Note: the PDK is modified. The flow below ran on IHP SG13G2 with a modified .lib file, in which the cells' delays, pin capacitances and power were randomly rescaled. The results are therefore not those of the original IHP SG13G2. The other PDK files (.lef, .gds, wire RC) are unchanged.

**src/rtl/sort_pkg.sv**
```systemverilog
// Shared sorter definitions: default array geometry and readout FSM states.
package sort_pkg;

    localparam int unsigned SORT_DATA_WIDTH = 8;
    localparam int unsigned SORT_DEPTH      = 8;

    typedef enum logic [2:0] {
        IDLE  = 3'd0,
        FETCH = 3'd1,
        LOAD  = 3'd2,
        SEND  = 3'd3,
        CLEAR = 3'd4
    } rdr_state_t;

endpackage

```
**src/rtl/sort_result_reader.sv**
```systemverilog
// Streams the sorted array out of the sort memory once the end-of-conversion
// flag is set, then pulses clear_eoc to release the flag.
module sort_result_reader
    import sort_pkg::*;
#(
    parameter int unsigned DATA_WIDTH = SORT_DATA_WIDTH,
    parameter int unsigned DEPTH      = SORT_DEPTH,
    parameter int unsigned ADDR_WIDTH = (DEPTH > 1) ? $clog2(DEPTH) : 1
) (
    input  logic                  clk,
    input  logic                  rst,
    input  logic                  eoc_in,
    output logic                  clear_eoc,
    output logic                  rd_en,
    output logic [ADDR_WIDTH-1:0] rd_addr,
    input  logic [DATA_WIDTH-1:0] rd_data,
    output logic [DATA_WIDTH-1:0] out_data,
    output logic                  out_valid,
    input  logic                  out_ready,
    output logic                  out_last,
    output logic                  busy
);

    localparam logic [ADDR_WIDTH-1:0] LAST_IDX = ADDR_WIDTH'(DEPTH - 1);

    rdr_state_t            state_q, state_d;
    logic [ADDR_WIDTH-1:0] idx_q, idx_d;
    logic [DATA_WIDTH-1:0] out_data_q, out_data_d;

    // State, index and output holding register.
    always_ff @(posedge clk) begin
        if (rst) begin
            state_q    <= IDLE;
            idx_q      <= '0;
            out_data_q <= '0;
        end else begin
            state_q    <= state_d;
            idx_q      <= idx_d;
            out_data_q <= out_data_d;
        end
    end

    // Next-state: one fetch/load/send pass per word, then a single clear cycle.
    always_comb begin
        state_d    = state_q;
        idx_d      = idx_q;
        out_data_d = out_data_q;
        unique case (state_q)
            IDLE: begin
                if (eoc_in) begin
                    idx_d   = '0;
                    state_d = FETCH;
                end
            end
            FETCH: state_d = LOAD;
            LOAD: begin
                out_data_d = rd_data;
                state_d    = SEND;
            end
            SEND: begin
                if (out_ready) begin
                    if (idx_q == LAST_IDX) begin
                        state_d = CLEAR;
                    end else begin
                        idx_d   = idx_q + ADDR_WIDTH'(1);
                        state_d = FETCH;
                    end
                end
            end
            CLEAR:   state_d = IDLE;
            default: state_d = IDLE;
        endcase
    end

    // Outputs decode from registered state only; out_ready never reaches them.
    assign rd_en     = (state_q == FETCH);
    assign rd_addr   = idx_q;
    assign out_data  = out_data_q;
    assign out_valid = (state_q == SEND);
    assign out_last  = (state_q == SEND) && (idx_q == LAST_IDX);
    assign clear_eoc = (state_q == CLEAR);
    assign busy      = (state_q != IDLE);

endmodule
```
**config.mk**
```make
export PLATFORM = ihp-sg13g2
export DESIGN_NAME = sort_result_reader
export DESIGN_NICKNAME = d
export VERILOG_FILES = /design/src/rtl/sort_pkg.sv /design/src/rtl/sort_result_reader.sv
export SDC_FILE = /design/constraint.sdc
export NUM_CORES = 1
export LEC_CHECK = 0
export BUFFER_PORTS_ARGS = -buffer_cell sg13g2_buf_1
export CORE_AREA = 20 20 83 86
export DETAILED_ROUTE_END_ITERATION = 10
export DIE_AREA = 0 0 103 106
export GPL_TIMING_DRIVEN = 0
export HOLD_SLACK_MARGIN = 0.15
export LIB_FILES = /design/modified/sg13g2_stdcell_typ_1p20V_25C.lib
export PLACE_DENSITY = 0.65
export SETUP_SLACK_MARGIN = 0.02
export SLEW_MARGIN = 10
export SYNTH_ARGS = -nofsm -noshare
export SYNTH_HDL_FRONTEND = slang
export SYNTH_SLANG_ARGS = --single-unit
```
**constraint.sdc**
```tcl
create_clock -name clk -period 0.9 [get_ports clk]
set_clock_uncertainty 0.15 [all_clocks]
set_input_delay 0.225 -clock clk [delete_from_list [all_inputs] [get_ports clk]]
set_output_delay 0.225 -clock clk [all_outputs]
set_load 0.02 [all_outputs]
```
**ihp-sg13g2_excerpts/config.mk**
```make
# From ihp-sg13g2/config.mk (excerpt)
# The design's config.mk overrides what is set with ?=.
export DONT_USE_CELLS += \
sg13g2_lgcp_1 \
sg13g2_sighold \
sg13g2_slgcp_1 \
sg13g2_dfrbp_2
export IO_PLACER_V ?= Metal2
export IO_PLACER_H ?= Metal3
export MIN_ROUTING_LAYER    ?= Metal2
export MAX_ROUTING_LAYER    ?= Metal5
```
**ihp-sg13g2_excerpts/tech.lef**
```lef
# From ihp-sg13g2/lef/sg13g2_tech.lef (excerpt)
LAYER Metal2
  TYPE ROUTING ;
  DIRECTION VERTICAL ;
  PITCH 0.48 ;
  WIDTH 0.20 ;
END Metal2
LAYER Metal3
  TYPE ROUTING ;
  DIRECTION HORIZONTAL ;
  PITCH 0.42 ;
  WIDTH 0.20 ;
END Metal3
LAYER Metal4
  TYPE ROUTING ;
  DIRECTION VERTICAL ;
  PITCH 0.48 ;
  WIDTH 0.20 ;
END Metal4
LAYER Metal5
  TYPE ROUTING ;
  DIRECTION HORIZONTAL ;
  PITCH 0.42 ;
  WIDTH 0.20 ;
END Metal5
# From ihp-sg13g2/lef/sg13g2_stdcell.lef (excerpt)
SITE CoreSite
  CLASS CORE ;
  SIZE 0.48 BY 3.78 ;
END CoreSite
```
**ihp-sg13g2_excerpts/setRC.tcl**
```tcl
# From ihp-sg13g2/setRC.tcl (excerpt)
# Resistance in kohm and capacitance in pF, per um of wire. Final timing uses extracted values instead.
set_layer_rc -layer Metal2 -resistance 2.53519E-03 -capacitance 1.69121E-04
set_layer_rc -layer Metal3 -resistance 1.54329E-03 -capacitance 1.82832E-04
set_layer_rc -layer Metal4 -resistance 6.31424E-04 -capacitance 1.66454E-04
set_layer_rc -layer Metal5 -resistance 6.84051E-04 -capacitance 8.57431E-05
set_wire_rc -signal -resistance 2.07259E-03 -capacitance 1.73072E-04
set_wire_rc -clock -resistance 2.48603E-03 -capacitance 1.44812E-04
```
**ihp-sg13g2_excerpts/modified/cells.lib**
```liberty
/* modified .lib: these are not the original PDK's values */
/* Excerpt of the modified library that the flow read. It holds, for a selection of cell families,
   the type with the most total area after synthesis (run 1). It also covers part of the worst setup
   path after layout (run 1). Delay tables are given for some arcs of that path, cut to the rows and
   columns near its slews and loads. Further tables are examples, with their first few index points
   only. Everything else is left out. */
/* /design/modified/sg13g2_stdcell_typ_1p20V_25C.lib (modified) */
library (sg13g2_stdcell_typ_1p20V_25C) {
  delay_model : table_lookup;
  capacitive_load_unit (1,pf);
  leakage_power_unit : "1pW";
  time_unit : "1ns";
  voltage_unit : "1V";
  nom_voltage : 1.2;
  power_lut_template (POWER_7x7ds1) {
    variable_1 : input_transition_time;
    variable_2 : total_output_net_capacitance;
  }
  lu_table_template (TIMING_DELAY_7x7ds1) {
    variable_1 : input_net_transition;
    variable_2 : total_output_net_capacitance;
  }
  power_lut_template (passive_POWER_7x1ds1) {
    variable_1 : input_transition_time;
  }
  cell (sg13g2_a21oi_1) {
    area : 9.072;
    cell_leakage_power : 93.8711;
    pin (Y) {
      direction : "output";
      function : "!((A1*A2)+B1)";
      timing () {
        related_pin : "A1";
        timing_sense : negative_unate;
        timing_type : combinational;
        cell_rise (TIMING_DELAY_7x7ds1) {
          index_1 ("0.0186, 0.0966, 0.174");
          index_2 ("0.001, 0.0234");
          values ( \
            "0.0328371, 0.125092", \
            "0.0508535, 0.147813", \
            "0.0607156, 0.166916" \
          );
        }
      }
      internal_power () {
        related_pin : "B1";
        rise_power (POWER_7x7ds1) {
          index_1 ("0.0186, 0.0966");
          index_2 ("0.001, 0.0234");
          values ( \
            "0.00416703, 0.00499845", \
            "0.00405658, 0.00453602" \
          );
        }
      }
    }
    pin (A1) {
      direction : "input";
      capacitance : 0.00397837;
      rise_capacitance : 0.00394141;
      fall_capacitance : 0.00401533;
    }
    pin (A2) {
      direction : "input";
      capacitance : 0.00402533;
      rise_capacitance : 0.00408648;
      fall_capacitance : 0.00396417;
    }
    pin (B1) {
      direction : "input";
      capacitance : 0.00379934;
      rise_capacitance : 0.00389242;
      fall_capacitance : 0.00370628;
    }
  }
  cell (sg13g2_and2_1) {
    area : 9.072;
    cell_leakage_power : 83.9421;
    pin (X) {
      direction : "output";
      function : "(A*B)";
      timing () {
        related_pin : "A";
        timing_sense : positive_unate;
        timing_type : combinational;
        cell_rise (TIMING_DELAY_7x7ds1) {
          index_1 ("0.0186, 0.0966, 0.174");
          index_2 ("0.001, 0.0234, 0.039");
          values ( \
            "0.0623196, 0.126977, 0.168058", \
            "0.092578, 0.15815, 0.19916", \
            "0.112434, 0.178783, 0.220005" \
          );
        }
      }
    }
    pin (A) {
      direction : "input";
      capacitance : 0.00223745;
      rise_capacitance : 0.00223905;
      fall_capacitance : 0.00223585;
    }
    pin (B) {
      direction : "input";
      capacitance : 0.00223179;
      rise_capacitance : 0.00227876;
      fall_capacitance : 0.00218481;
    }
  }
  cell (sg13g2_buf_16) {
    area : 45.36;
    cell_leakage_power : 1177.58;
    pin (X) {
      direction : "output";
      function : "A";
    }
    pin (A) {
      direction : "input";
      capacitance : 0.0165384;
      rise_capacitance : 0.0168157;
      fall_capacitance : 0.0162611;
    }
  }
  cell (sg13g2_buf_8) {
    area : 23.5872;
    pin (X) {
      direction : "output";
      function : "A";
      timing () {
        related_pin : "A";
        timing_sense : positive_unate;
        timing_type : combinational;
        cell_fall (TIMING_DELAY_7x7ds1) {
          index_1 ("0.0186, 0.0966, 0.174");
          index_2 ("0.001, 0.1872");
          values ( \
            "0.0428677, 0.0874371", \
            "0.0681346, 0.113527", \
            "0.0849572, 0.131821" \
          );
        }
      }
    }
    pin (A) {
      direction : "input";
      capacitance : 0.00830881;
      rise_capacitance : 0.00844758;
      fall_capacitance : 0.00817004;
    }
  }
  cell (sg13g2_dfrbpq_1) {
    area : 48.9888;
    cell_leakage_power : 245.048;
    pin (Q) {
      direction : "output";
      function : "IQ";
    }
    pin (CLK) {
      direction : "input";
      capacitance : 0.00332362;
      rise_capacitance : 0.00356322;
      fall_capacitance : 0.00304408;
      internal_power () {
        rise_power (passive_POWER_7x1ds1) {
          index_1 ("0.0186, 0.0966");
          values ( \
            "0.0154655, 0.0149247" \
          );
        }
      }
    }
    pin (D) {
      direction : "input";
      capacitance : 0.00170354;
      rise_capacitance : 0.00169144;
      fall_capacitance : 0.00171566;
    }
    pin (RESET_B) {
      direction : "input";
      capacitance : 0.00610399;
      rise_capacitance : 0.00611591;
      fall_capacitance : 0.00609406;
    }
    ff (IQ,IQN) {
      clear : "RESET_B'";
      clocked_on : "CLK";
      next_state : "D";
    }
  }
  cell (sg13g2_dfrbpq_2) {
    area : 50.8032;
    pin (Q) {
      direction : "output";
      function : "IQ";
      timing () {
        related_pin : "CLK";
        timing_sense : non_unate;
        timing_type : rising_edge;
        cell_fall (TIMING_DELAY_7x7ds1) {
          index_1 ("0.0186, 0.0966");
          index_2 ("0.001, 0.0468");
          values ( \
            "0.18014, 0.247503", \
            "0.220723, 0.288008" \
          );
        }
      }
    }
    pin (CLK) {
      direction : "input";
      capacitance : 0.00333487;
      rise_capacitance : 0.00357488;
      fall_capacitance : 0.00305485;
    }
    pin (D) {
      direction : "input";
      capacitance : 0.00170794;
      rise_capacitance : 0.001696;
      fall_capacitance : 0.00171989;
    }
    pin (RESET_B) {
      direction : "input";
      capacitance : 0.00615686;
      rise_capacitance : 0.0061693;
      fall_capacitance : 0.00614651;
    }
    ff (IQ,IQN) {
      clear : "RESET_B'";
      clocked_on : "CLK";
      next_state : "D";
    }
  }
  cell (sg13g2_inv_1) {
    area : 5.4432;
    cell_leakage_power : 42.2121;
    pin (Y) {
      direction : "output";
      function : "!(A)";
    }
    pin (A) {
      direction : "input";
      capacitance : 0.00272408;
      rise_capacitance : 0.00277324;
      fall_capacitance : 0.00267492;
    }
  }
  cell (sg13g2_inv_2) {
    area : 7.2576;
    pin (Y) {
      direction : "output";
      function : "!(A)";
      timing () {
        related_pin : "A";
        timing_sense : negative_unate;
        timing_type : combinational;
        cell_fall (TIMING_DELAY_7x7ds1) {
          index_1 ("0.0186, 0.0966");
          index_2 ("0.001, 0.0468, 0.078");
          values ( \
            "0.0119389, 0.0494502, 0.0732476", \
            "0.0236105, 0.0809018, 0.106978" \
          );
        }
      }
    }
    pin (A) {
      direction : "input";
      capacitance : 0.00539114;
      rise_capacitance : 0.00548758;
      fall_capacitance : 0.00529468;
    }
  }
  cell (sg13g2_nand2_1) {
    area : 7.2576;
    cell_leakage_power : 36.5605;
    pin (Y) {
      direction : "output";
      function : "!(A*B)";
      timing () {
        related_pin : "A";
        timing_sense : negative_unate;
        timing_type : combinational;
        cell_rise (TIMING_DELAY_7x7ds1) {
          index_1 ("0.0186, 0.0966");
          index_2 ("0.001, 0.0234, 0.039");
          values ( \
            "0.0152211, 0.0581964, 0.0871643", \
            "0.0292828, 0.0867737, 0.116775" \
          );
        }
      }
      internal_power () {
        related_pin : "B";
        rise_power (POWER_7x7ds1) {
          index_1 ("0.0186, 0.0966, 0.174");
          index_2 ("0.001, 0.0234, 0.039");
          values ( \
            "0.00232096, 0.00249651, 0.00246714", \
            "0.00213945, 0.00233454, 0.00234072", \
            "0.00227787, 0.00226116, 0.00230532" \
          );
        }
      }
    }
    pin (A) {
      direction : "input";
      capacitance : 0.00380943;
      rise_capacitance : 0.00386448;
      fall_capacitance : 0.00375437;
    }
    pin (B) {
      direction : "input";
      capacitance : 0.00393112;
      rise_capacitance : 0.00408676;
      fall_capacitance : 0.00377546;
    }
  }
  cell (sg13g2_nor2_1) {
    area : 7.2576;
    cell_leakage_power : 54.7295;
    pin (Y) {
      direction : "output";
      function : "!(A+B)";
    }
    pin (A) {
      direction : "input";
      capacitance : 0.00328393;
      rise_capacitance : 0.00325315;
      fall_capacitance : 0.00331471;
    }
    pin (B) {
      direction : "input";
      capacitance : 0.00315258;
      rise_capacitance : 0.00323219;
      fall_capacitance : 0.00307297;
    }
  }
  cell (sg13g2_nor3_2) {
    area : 16.3296;
    pin (Y) {
      direction : "output";
      function : "!(A+B+C)";
      timing () {
        related_pin : "B";
        timing_sense : negative_unate;
        timing_type : combinational;
        cell_rise (TIMING_DELAY_7x7ds1) {
          index_1 ("0.0186, 0.0966");
          index_2 ("0.001, 0.0468");
          values ( \
            "0.052405, 0.21821", \
            "0.0722873, 0.241775" \
          );
        }
      }
    }
    pin (A) {
      direction : "input";
      capacitance : 0.00622047;
      rise_capacitance : 0.00614942;
      fall_capacitance : 0.00629151;
    }
    pin (B) {
      direction : "input";
      capacitance : 0.00621194;
      rise_capacitance : 0.00621016;
      fall_capacitance : 0.00621372;
    }
    pin (C) {
      direction : "input";
      capacitance : 0.0060176;
      rise_capacitance : 0.0062026;
      fall_capacitance : 0.00583258;
    }
  }
  cell (sg13g2_o21ai_1) {
    area : 9.072;
    cell_leakage_power : 75.984;
    pin (Y) {
      direction : "output";
      function : "!((A1+A2)*B1)";
      timing () {
        related_pin : "A1";
        timing_sense : negative_unate;
        timing_type : combinational;
        cell_rise (TIMING_DELAY_7x7ds1) {
          index_1 ("0.0186, 0.0966");
          index_2 ("0.001, 0.0234");
          values ( \
            "0.05481, 0.183374", \
            "0.0781856, 0.209946" \
          );
        }
      }
    }
    pin (A1) {
      direction : "input";
      capacitance : 0.00310183;
      rise_capacitance : 0.00318705;
      fall_capacitance : 0.00301661;
    }
    pin (A2) {
      direction : "input";
      capacitance : 0.00307335;
      rise_capacitance : 0.00324534;
      fall_capacitance : 0.00290137;
    }
    pin (B1) {
      direction : "input";
      capacitance : 0.00295286;
      rise_capacitance : 0.00303565;
      fall_capacitance : 0.00287007;
    }
  }
  cell (sg13g2_or2_1) {
    area : 9.072;
    cell_leakage_power : 48.2559;
    pin (X) {
      direction : "output";
      function : "(A+B)";
      timing () {
        related_pin : "A";
        timing_sense : positive_unate;
        timing_type : combinational;
        cell_rise (TIMING_DELAY_7x7ds1) {
          index_1 ("0.0186, 0.0966");
          index_2 ("0.001, 0.0234, 0.039");
          values ( \
            "0.0665127, 0.144362, 0.195613", \
            "0.110366, 0.188833, 0.240147" \
          );
        }
      }
    }
    pin (A) {
      direction : "input";
      capacitance : 0.00234531;
      rise_capacitance : 0.00233634;
      fall_capacitance : 0.00235428;
    }
    pin (B) {
      direction : "input";
      capacitance : 0.00218226;
      rise_capacitance : 0.00223151;
      fall_capacitance : 0.00213301;
    }
  }
  cell (sg13g2_tiehi) {
    area : 7.2576;
    cell_leakage_power : 38.9043;
    pin (L_HI) {
      direction : "output";
      function : "1";
    }
  }
}
```
The following results are with the modified .lib, not the original.
-- Word level (Yosys, flattened, before mapping)
Index checks and enable logic that the tools add are counted.
- register bits: 14
- output and inout port bits: 16
- bits of input ports: 12
- equal/unequal tests: 8
- add/subtract/negate cells: 1
- mux-type cells: 8
- reduce and logical (&&, ||, !) cells: 6
- operators with widths (kind ; count):
    2-to-1 mux 3 bit ; 6
    one-hot mux 3 bit (4 select lines) ; 1
    == test 3 x 2 -> 1 bit, second input constant ; 2
    == test 3 bit, second input constant ; 2
    one-hot mux 3 bit (2 select lines) ; 1
    != test 2 bit, second input constant ; 2
    AND reduction 4 bit ; 1
    adder 3 x 1 -> 3 bit, second input constant ; 1
    == test 3 x 1 -> 1 bit, second input constant ; 1
    logical NOT 3 bit ; 1
    nonzero test 3 bit ; 1
    != test 2 x 1 -> 1 bit, second input constant ; 1
    AND reduction 2 bit ; 1
    nonzero test 2 bit ; 1
    logical AND 1 bit ; 1

-- Logic depth before layout (Yosys ltp)
Gate-level depths: netlist (run 1).
- depth in word-level cells: 4
- gate-level depth with buffers: 5
- mapped depth without buffers: 4

-- Worst setup path before layout (run 1)
No wires, ideal clock.
- path type: flip-flop to flip-flop
- from: register idx_q[1], in the netlist rd_addr[1]
- to: register state_q[0]
- slack: 0.000 ns
- data arrival time: 0.618 ns
- cell stages (with the launch flop): 5
- path buffers: 0
- setup time: 0.131 ns
- data required time: 0.619 ns
- cells stage by stage: dfrbpq_1 > nand3_1 > or2_1 > a22oi_1 > nor3_1
- cells in the longest elaborated chain, start to end: 4
- ends and longest elaborated chain (what ; RTL line ; text):
    start: declaration ; sort_result_reader.sv:27 ; logic [ADDR_WIDTH-1:0] idx_q, idx_d;
    start signal: assignment ; sort_result_reader.sv:38 ; idx_q <= idx_d;
    == test 3 bit ; sort_result_reader.sv:62 ; if (idx_q == LAST_IDX) begin
    2-to-1 mux 3 bit ; sort_result_reader.sv:62 ;
    2-to-1 mux 3 bit ; sort_result_reader.sv:61 ; if (out_ready) begin
    one-hot mux 3 bit (4 select lines) ; sort_result_reader.sv:48 ; unique case (state_q)
    end signal: assignment ; sort_result_reader.sv:37 ; state_q <= state_d;
    end: declaration ; sort_result_reader.sv:26 ; rdr_state_t state_q, state_d;
No other way between the ends. The select of a mux whose other input is x is not followed.
A chain may end at the register's enable or synchronous reset.

-- Worst setup path after layout (run 1)
- from: register state_q[0]
- to: output busy
- cells in the longest elaborated chain, start to end: 1
- ends and longest elaborated chain (what ; RTL line ; text):
    nonzero test 3 bit ; sort_result_reader.sv:82 ; assign busy = (state_q != IDLE);
    end: declaration ; sort_result_reader.sv:21 ; output logic busy
No other way between the ends.

-- Cells and area after synthesis (run 1), for the excerpt's cell types
- cells by type (cell type ; count ; total area (sq um)):
    dfrbpq_1 ; 14 ; 685.8
    nand2_1 ; 19 ; 137.9
    a21oi_1 ; 10 ; 90.7
    buf_16 ; 1 ; 45.4
    nor2_1 ; 5 ; 36.3
    inv_1 ; 6 ; 32.7
    o21ai_1 ; 3 ; 27.2
    or2_1 ; 3 ; 27.2
    and2_1 ; 2 ; 18.1
    tiehi ; 1 ; 7.3
    other types (10) ; 16 ; 156.0
    total ; 80 ; 1264.6

-- Worst setup path after layout (run 1), arc by arc
Extracted parasitics: loads include the wires, and delays are computed at the effective capacitance, not at the whole load.
- path type: flip-flop to output port
- clock arrival at the launching flip-flop: 0.1193 ns
- arc by arc (cell type ; timing arc ; transitions ; input wire delay (ns) ; slew at the input (ns) ; fanout ; load capacitance (pF) ; cell delay (ns)):
    dfrbpq_2 ; CLK->Q ; rise->fall ; 0.0000 ; 0.0596 ; 3 ; 0.0150 ; 0.2221
    buf_2 ; A->X ; fall->fall ; 0.0002 ; 0.0389 ; 2 ; 0.0150 ; 0.0607
    buf_8 ; A->X ; fall->fall ; 0.0002 ; 0.0242 ; 2 ; 0.0113 ; 0.0471
    nor3_2 ; B->Y ; fall->rise ; 0.0001 ; 0.0136 ; 2 ; 0.0113 ; 0.0885
    inv_2 ; A->Y ; rise->fall ; 0.0001 ; 0.0850 ; 1 ; 0.0092 ; 0.0316
    buf_8 ; A->X ; fall->fall ; 0.0001 ; 0.0210 ; 1 ; 0.0236 ; 0.0490
- data arrival time: 0.6192 ns
- data required time: 0.5250 ns
- slack: -0.0942 ns

The following results are with the modified .lib, not the original.
==> metrics.md, run 1 <==
| Metric | Value |
|---|---|
| Worst path depth | `5` |
| Fillers | `219` |
| # DRC | `0` |
| WP data arrival | `0.62 ns` |
| Initial Util | `0.3351` |
| Result of the run | `finished with violations` |
| Core Area | `3774 µm²` |
| Leak | `82.43 nW` |
| Hpwl dp | `2063 µm` |
| Worst slew pin tran | `0.1742 ns` |
| Top Ports | `28` |
| Vias in the first global route | `781` |
| Design Area, Final | `2032 µm²` |
| Slowest-stage cell, CP | `dfrbpq_2` |
| CTS buffer count | `3` |
| R2r setup slk | `-0.07 ns` |
| Setup TNS | `-0.5859 ns` |
| Hold Path Class | `input port to register` |
| Simple-gate area share of the yosys netlist | `0.2755` |
| Clk root buf | `buf_2` |
| Setup violations, final | `10` |
| Total number of vias | `748` |
| Reg2reg path depth | `6` |
| Layout cell share with drive strength beyond 1 | `0.1871` |
| Full die area | `10920 µm²` |
| Port Buffers | `27` |
| Area delta synth->final | `60.69%` |
| Most frequent cells in the layout | `35 x buf_1, 19 x nand2_1, 14 x dlygate4sd3_1, 14 x tiehi, 11 x buf_2` |
| PD cells | `894.1 nW/µm²` |
| Tmin final | `0.9942 ns` |
| CTS tree | `built` |
| Total grt overflow | `0` |
| Kind of critical path | `register to output port` |
| Latest clock arrival within the worst-skew pair | `0.12 ns` |
| Max IR drop VDD | `11820 µV` |
| Die Ht | `106 µm` |
| WHS Endpoint | `rd_addr[2]` |
| Cell mode on critical path | `buf_8` |
| Pin count of the biggest net entering global routing | `9` |
| Num Clock Sinks | `14` |
| Synthesized flop and latch total | `14` |
| Complex-gate fraction of the synthesized area | `0.1018` |
| Clk pin slew, worst setup/hold paths | `0.06 ns` |
| Placed instance area | `1573 µm²` |
| Hold_sp | `rst` |
| Buffer depth of the longest clock path | `2` |
| Most common cell after layout, fill and taps aside | `buf_1` |
| Final hold vios | `0` |
| Mapped Area | `1265 µm²` |
| Predominant post-synthesis flop cell | `dfrbpq_1` |
| Worst hold slack | `0.1482 ns` |
| Slew Limit Fails | `0` |
| Gr usage total | `0.03978` |
| Main combinational cell family by area after synthesis | `simple AND/OR/NAND/NOR gates` |
| Worst Path Required | `0.52 ns` |
| Synth area leader | `dfrbpq_1` |
| Xor and xnor fraction of the mapped netlist area | `0` |
| Fmax | `1006 MHz` |
| Max-cap violation count | `0` |
| CP Cell Sequence | `buf_2 -> buf_8 -> nor3_2 -> inv_2 -> buf_8` |
| Startpoint type of the worst setup path | `register` |
| H-tree depth | `1` |
| RSZ-0062 raised after global routing | `true` |
| Setup ws final | `-0.09423 ns` |
| Tapcells | `0` |
| Global placer's final weighted congestion | `0.5241` |
| Area share of the largest cell type after synthesis | `0.5423` |
| Max-fanout violation count | `0` |
| Synth cell types | `20` |
| Final Util | `0.5385` |
| Row Count | `16` |
| Final Cycle Share | `1.105` |
| Failing checks | `setup timing` |
| Worst R2R End | `rd_addr[0]` |
| Worst r2r src | `state_q[0]` |
| Antenna fix cells | `0` |
| Hold Path Depth | `4` |
| Relative slew slack | `0.9305` |
| Max incr delay on CP | `0.22 ns` |
| Initial antenna violation count | `0` |
| Die width | `103 µm` |
| Dpl ws | `-0.1423 ns` |
| Crit end category | `output port` |
| Starting DRT DRC Count | `39` |
| Via density | `4.826` |
| Post-Route WL | `3042 µm` |
| Register area share after synthesis | `0.5423` |
| Yosys warnings | `1` |
| Nets | `169` |
| DRT Pass-1 Iters | `4` |
| First-pass GRT wire length | `4752 µm` |
| Post-route ant nets | `0` |
| Mux contribution to synthesized area | `0` |
| Worst-path maximum fanout | `3` |
| Family with the most delay on the worst path | `flip-flops` |
| Top cells by area, synth | `dfrbpq_1 54%, nand2_1 11%, a21oi_1 7.2%, buf_16 3.6%, nor2_1 2.9%` |
| Syn_area_per_cell | `15.81 µm²` |
| Gate Count Post-Synth | `80` |
| DR WL/cell | `19.63 µm` |
| Buffers plus inverters on the worst setup path | `4` |
cell families (layout without fill, tap and decap cells):
group / count (synthesis) / after routing
compound gates: 14 / 14
buf+inv: 9 / 71
flops: 14 / 14
other cells: 1 / 14
simple gates: 42 / 42
state kept, by name (all words and copies together), names as in the netlist:
signal and flops:
out_data 8, rd_addr 3, state_q 3
where the power goes:
group	internal, mW	total [mW]	switching (mW)
clock	0.101	0.235	0.134
combinational	0.206	0.337	0.131
sequential	1.23	1.24	0.0117
worst max path at each step:
| stage | startpoint | endpoint | slack (ns) |
|---|---|---|---|
| after global placement | state_q[0] | rd_en | -0.02 |
| after CTS | state_q[0] | clear_eoc | -0.09 |
| final | state_q[0] | busy | -0.09 |
| after floorplan | state_q[0] | rd_en | 0.02 |
| after detailed placement | state_q[1] | rd_addr[0] | -0.14 |
| after global routing | state_q[0] | busy | -0.13 |
layer usage:
| metal | up-vias | wire, µm | GRT usage |
|---|---|---|---|
| Metal1 | 410 | - | - |
| Metal2 | 323 | 1534 | 0.09655 |
| Metal3 | 15 | 1440 | 0.06583 |
| Metal4 | 0 | 67 | 0.001379 |
| Metal5 | - | 0 | 0 |
synthesized netlist by cell type, types with 2 or more instances:
cell	number
nor2b_1	2
inv_1	6
dfrbpq_1	14
a21oi_1	10
nor2_1	5
o21ai_1	3
nand2_1	19
or2_1	3
nor3_1	4
and2_1	2
nand3_1	3
timing repair:
action / CTS / global route
hold buffers: 14 / 0
hold endpoints to repair: 9 / 0
pin swaps: 5 / 9
resized for setup: 22 / 7
endpoints found under the setup margin: 18 / 18
setup buffers: 11 / 7
area by class of cell:
cell class	instances	area (µm²)	area share
inverter	6	36.29	0.01786
sequential	14	694.9	0.3420
tie	14	101.6	0.05000
buffer	2	21.77	0.01071
multi-input combinational	56	508.0	0.2500
clock buffer	3	27.22	0.01339
timing repair buffer	60	642.3	0.3161
per-stage QoR:
step                std cells  total power [mW]
global placement          120             1.456
CTS                       149             1.798
finish                    155             1.817
detailed placement        122             1.465
floorplan                  93             1.400
global route              155             1.870
worst reg2reg max path, stage delays in order, from the launching register on:
cell and delay (ns):
dfrbpq_2 0.23, buf_2 0.06, nand3b_1 0.07, buf_2 0.07, buf_2 0.05, or3_1 0.14
o21ai_1 0.07
No activity file was read; power rests on OpenSTA's default activity.
==> run 2, diff against run 1 <==
--- a/config.mk
+++ b/config.mk
@@ -14,6 +14,7 @@
 export LIB_FILES = /design/modified/sg13g2_stdcell_typ_1p20V_25C.lib
 export PLACE_DENSITY = 0.65
 export SETUP_SLACK_MARGIN = 0.02
+export SKIP_CTS_REPAIR_TIMING = 1
 export SLEW_MARGIN = 10
 export SYNTH_ARGS = -nofsm -noshare
 export SYNTH_HDL_FRONTEND = slang
The following results are with the modified .lib, not the original.
==> run 2 against run 1 <==
Worst setup slack got worse by 0.029 ns. Design area down 4.5%. Sequential power barely moved. Flip-flop and latch count did not move. Critical endpoint is now rd_addr[0]. Largest cell class unchanged. The run still ends with setup timing unresolved. Critical path type is now register to register. Die area stayed put. Combinational power decreased by 12%.
==> metrics.md, run 2 (synthesis gave the netlist of run 1 again) <==
| Metric | Value |
|---|---|
| Top Ports | `28 (unchanged)` |
| Die width | `103 µm (unchanged)` |
| Relative slew slack | `0.9364 (+0.005892)` |
| Gr usage total | `0.03352 (-0.006261)` |
| Post-route ant nets | `0 (unchanged)` |
| Hold Path Class | `register to register` |
| Layout cell share with drive strength beyond 1 | `0.2449 (+0.05780)` |
| Num Clock Sinks | `14 (unchanged)` |
| Max incr delay on CP | `0.26 ns (+0.04 ns)` |
| WP data arrival | `0.86 ns (+0.24 ns)` |
| Most common cell after layout, fill and taps aside | `buf_1` |
| Startpoint type of the worst setup path | `register` |
| Clk root buf | `buf_2` |
| Tmin final | `1.023 ns (+0.02870 ns)` |
| Buffers plus inverters on the worst setup path | `2 (-2)` |
| Post-Route WL | `2994 µm (-1.6%)` |
| Final Util | `0.5144 (-0.02404)` |
| Buffer depth of the longest clock path | `2 (unchanged)` |
| Total power | `1.780 mW (-2.1%)` |
| First-pass GRT wire length | `3974 µm (-16%)` |
| Max IR drop VDD | `9738 µV (-18%)` |
| Fmax | `977.6 MHz (-2.8%)` |
| Dpl ws | `-0.1423 ns (unchanged)` |
| Starting DRT DRC Count | `62 (+59%)` |
| Die Ht | `106 µm (unchanged)` |
| Most frequent cells in the layout | `35 x buf_1, 14 x tiehi, 13 x nand2_1` |
| Setup violations, final | `9 (-1)` |
| CTS buffer count | `3 (unchanged)` |
| Total grt overflow | `0 (unchanged)` |
| Max-cap violation count | `0 (unchanged)` |
| Worst-path maximum fanout | `7 (+4)` |
| # DRC | `0 (unchanged)` |
| Core Area | `3774 µm² (unchanged)` |
| Antenna fix cells | `0 (unchanged)` |
| DR WL/cell | `20.37 µm (+3.8%)` |
| Latest clock arrival within the worst-skew pair | `0.12 ns (about the same)` |
| Hpwl dp | `2063 µm (unchanged)` |
| PD cells | `916.7 nW/µm² (+2.5%)` |
| Placed insts | `122 (unchanged)` |
| Pin count of the biggest net entering global routing | `9 (unchanged)` |
| Max reg flops | `8 (unchanged)` |
| Worst slew pin tran | `0.1594 ns (-0.01478 ns)` |
| Result of the run | `finished with violations` |
| Clk pin slew, worst setup/hold paths | `0.06 ns (about the same)` |
| Slew Limit Fails | `0 (unchanged)` |
| Area delta synth->final | `53.52%` |
| Nets | `161 (-4.7%)` |
| Global placer's final weighted congestion | `0.5241 (unchanged)` |
| Initial Util | `0.3351 (unchanged)` |
| Via density | `4.959 (+2.8%)` |
| Final Cycle Share | `1.137 (+0.03189)` |
| Leak | `81.03 nW (-1.7%)` |
| Family with the most delay on the worst path | `simple AND/OR/NAND/NOR gates` |
| Port Buffers | `27 (unchanged)` |
| DRT Pass-1 Iters | `4 (unchanged)` |
| Tapcells | `0 (unchanged)` |
| Row Count | `16 (unchanged)` |
| Slowest-stage cell, CP | `dfrbpq_2` |
| CTS tree | `built` |
| CP Cell Sequence | `nand3b_1 -> buf_1 -> buf_2 -> or3_1 -> o21ai_1` |
| Vias in the first global route | `644 (-18%)` |
| Crit end category | `register` |
| Total number of vias | `729 (-2.5%)` |
| H-tree depth | `1 (unchanged)` |
| Kind of critical path | `register to register` |
| Worst Path Required | `0.74 ns (+0.22 ns)` |
| Initial antenna violation count | `0 (unchanged)` |
| Full die area | `10920 µm² (unchanged)` |
| Layout Cells excl Fill | `147 (-5.2%)` |
| Max-fanout violation count | `0 (unchanged)` |
| RSZ-0062 raised after global routing | `true` |
| Failing checks | `setup timing` |
| Setup ws final | `-0.1229 ns (-0.02870 ns)` |
| Setup TNS | `-0.6716 ns (-0.08563 ns)` |
| Final hold vios | `0 (unchanged)` |
==> run 2: changes by cell type in the layout (fill, tap and decap cells not counted), sizes merged <==
| cell | delta |
|---|---|
| dlygate4sd3 | -6 |
| buf | -2 |
==> run 2: per-layer routing <==
layer   routed length (µm)  up-vias  GRT usage
Metal1                   -      394          -
Metal2                1511      320    0.07540
Metal3                1423       15    0.06057
Metal4                  58        0          0
Metal5                   0        -          0
==> run 2: final timing paths <==
path	slack, ns	depth (start not counted)	end	start
setup / recovery	-0.12	5	rd_addr[0]	state_q[2]
hold / removal	0.15	2	out_data[6]	out_data[6]
setup reg to reg	-0.12	5	rd_addr[0]	state_q[2]
hold reg to reg	0.15	2	out_data[6]	out_data[6]
==> run 2: power by group <==
part | switching, mW | total [mW] | internal (mW)
Combinational | 0.129 | 0.297 | 0.168
Sequential | 0.0157 | 1.25 | 1.23
Clock | 0.133 | 0.234 | 0.101
==> run 2: per-stage QoR <==
stage                     hold WS [ns]  instance area (µm²)
final                           0.1468                 1941
after global routing            0.1608                 1941
after CTS                      0.07257                 1600
after detailed placement        0.1277                 1573
after global placement          0.1258                 1559
after floorplan                 0.1629                 1363
==> run 2: final cells by class <==
type,count,area (µm²)
Clock buffer,3,27.22
Buffer,2,30.84
Multi-Input combinational cell,56,557.0
Sequential cell,14,694.9
Timing Repair Buffer,52,497.1
Tie cell,14,101.6
Inverter,6,32.66
Fill cell,248,1833
==> run 2: tightest hold or removal path, delay by kind of cell, from the launching register on <==
kind,cells,cell delay (ns)
flops,1,0.20
compound gates,1,0.04
simple gates,1,0.03
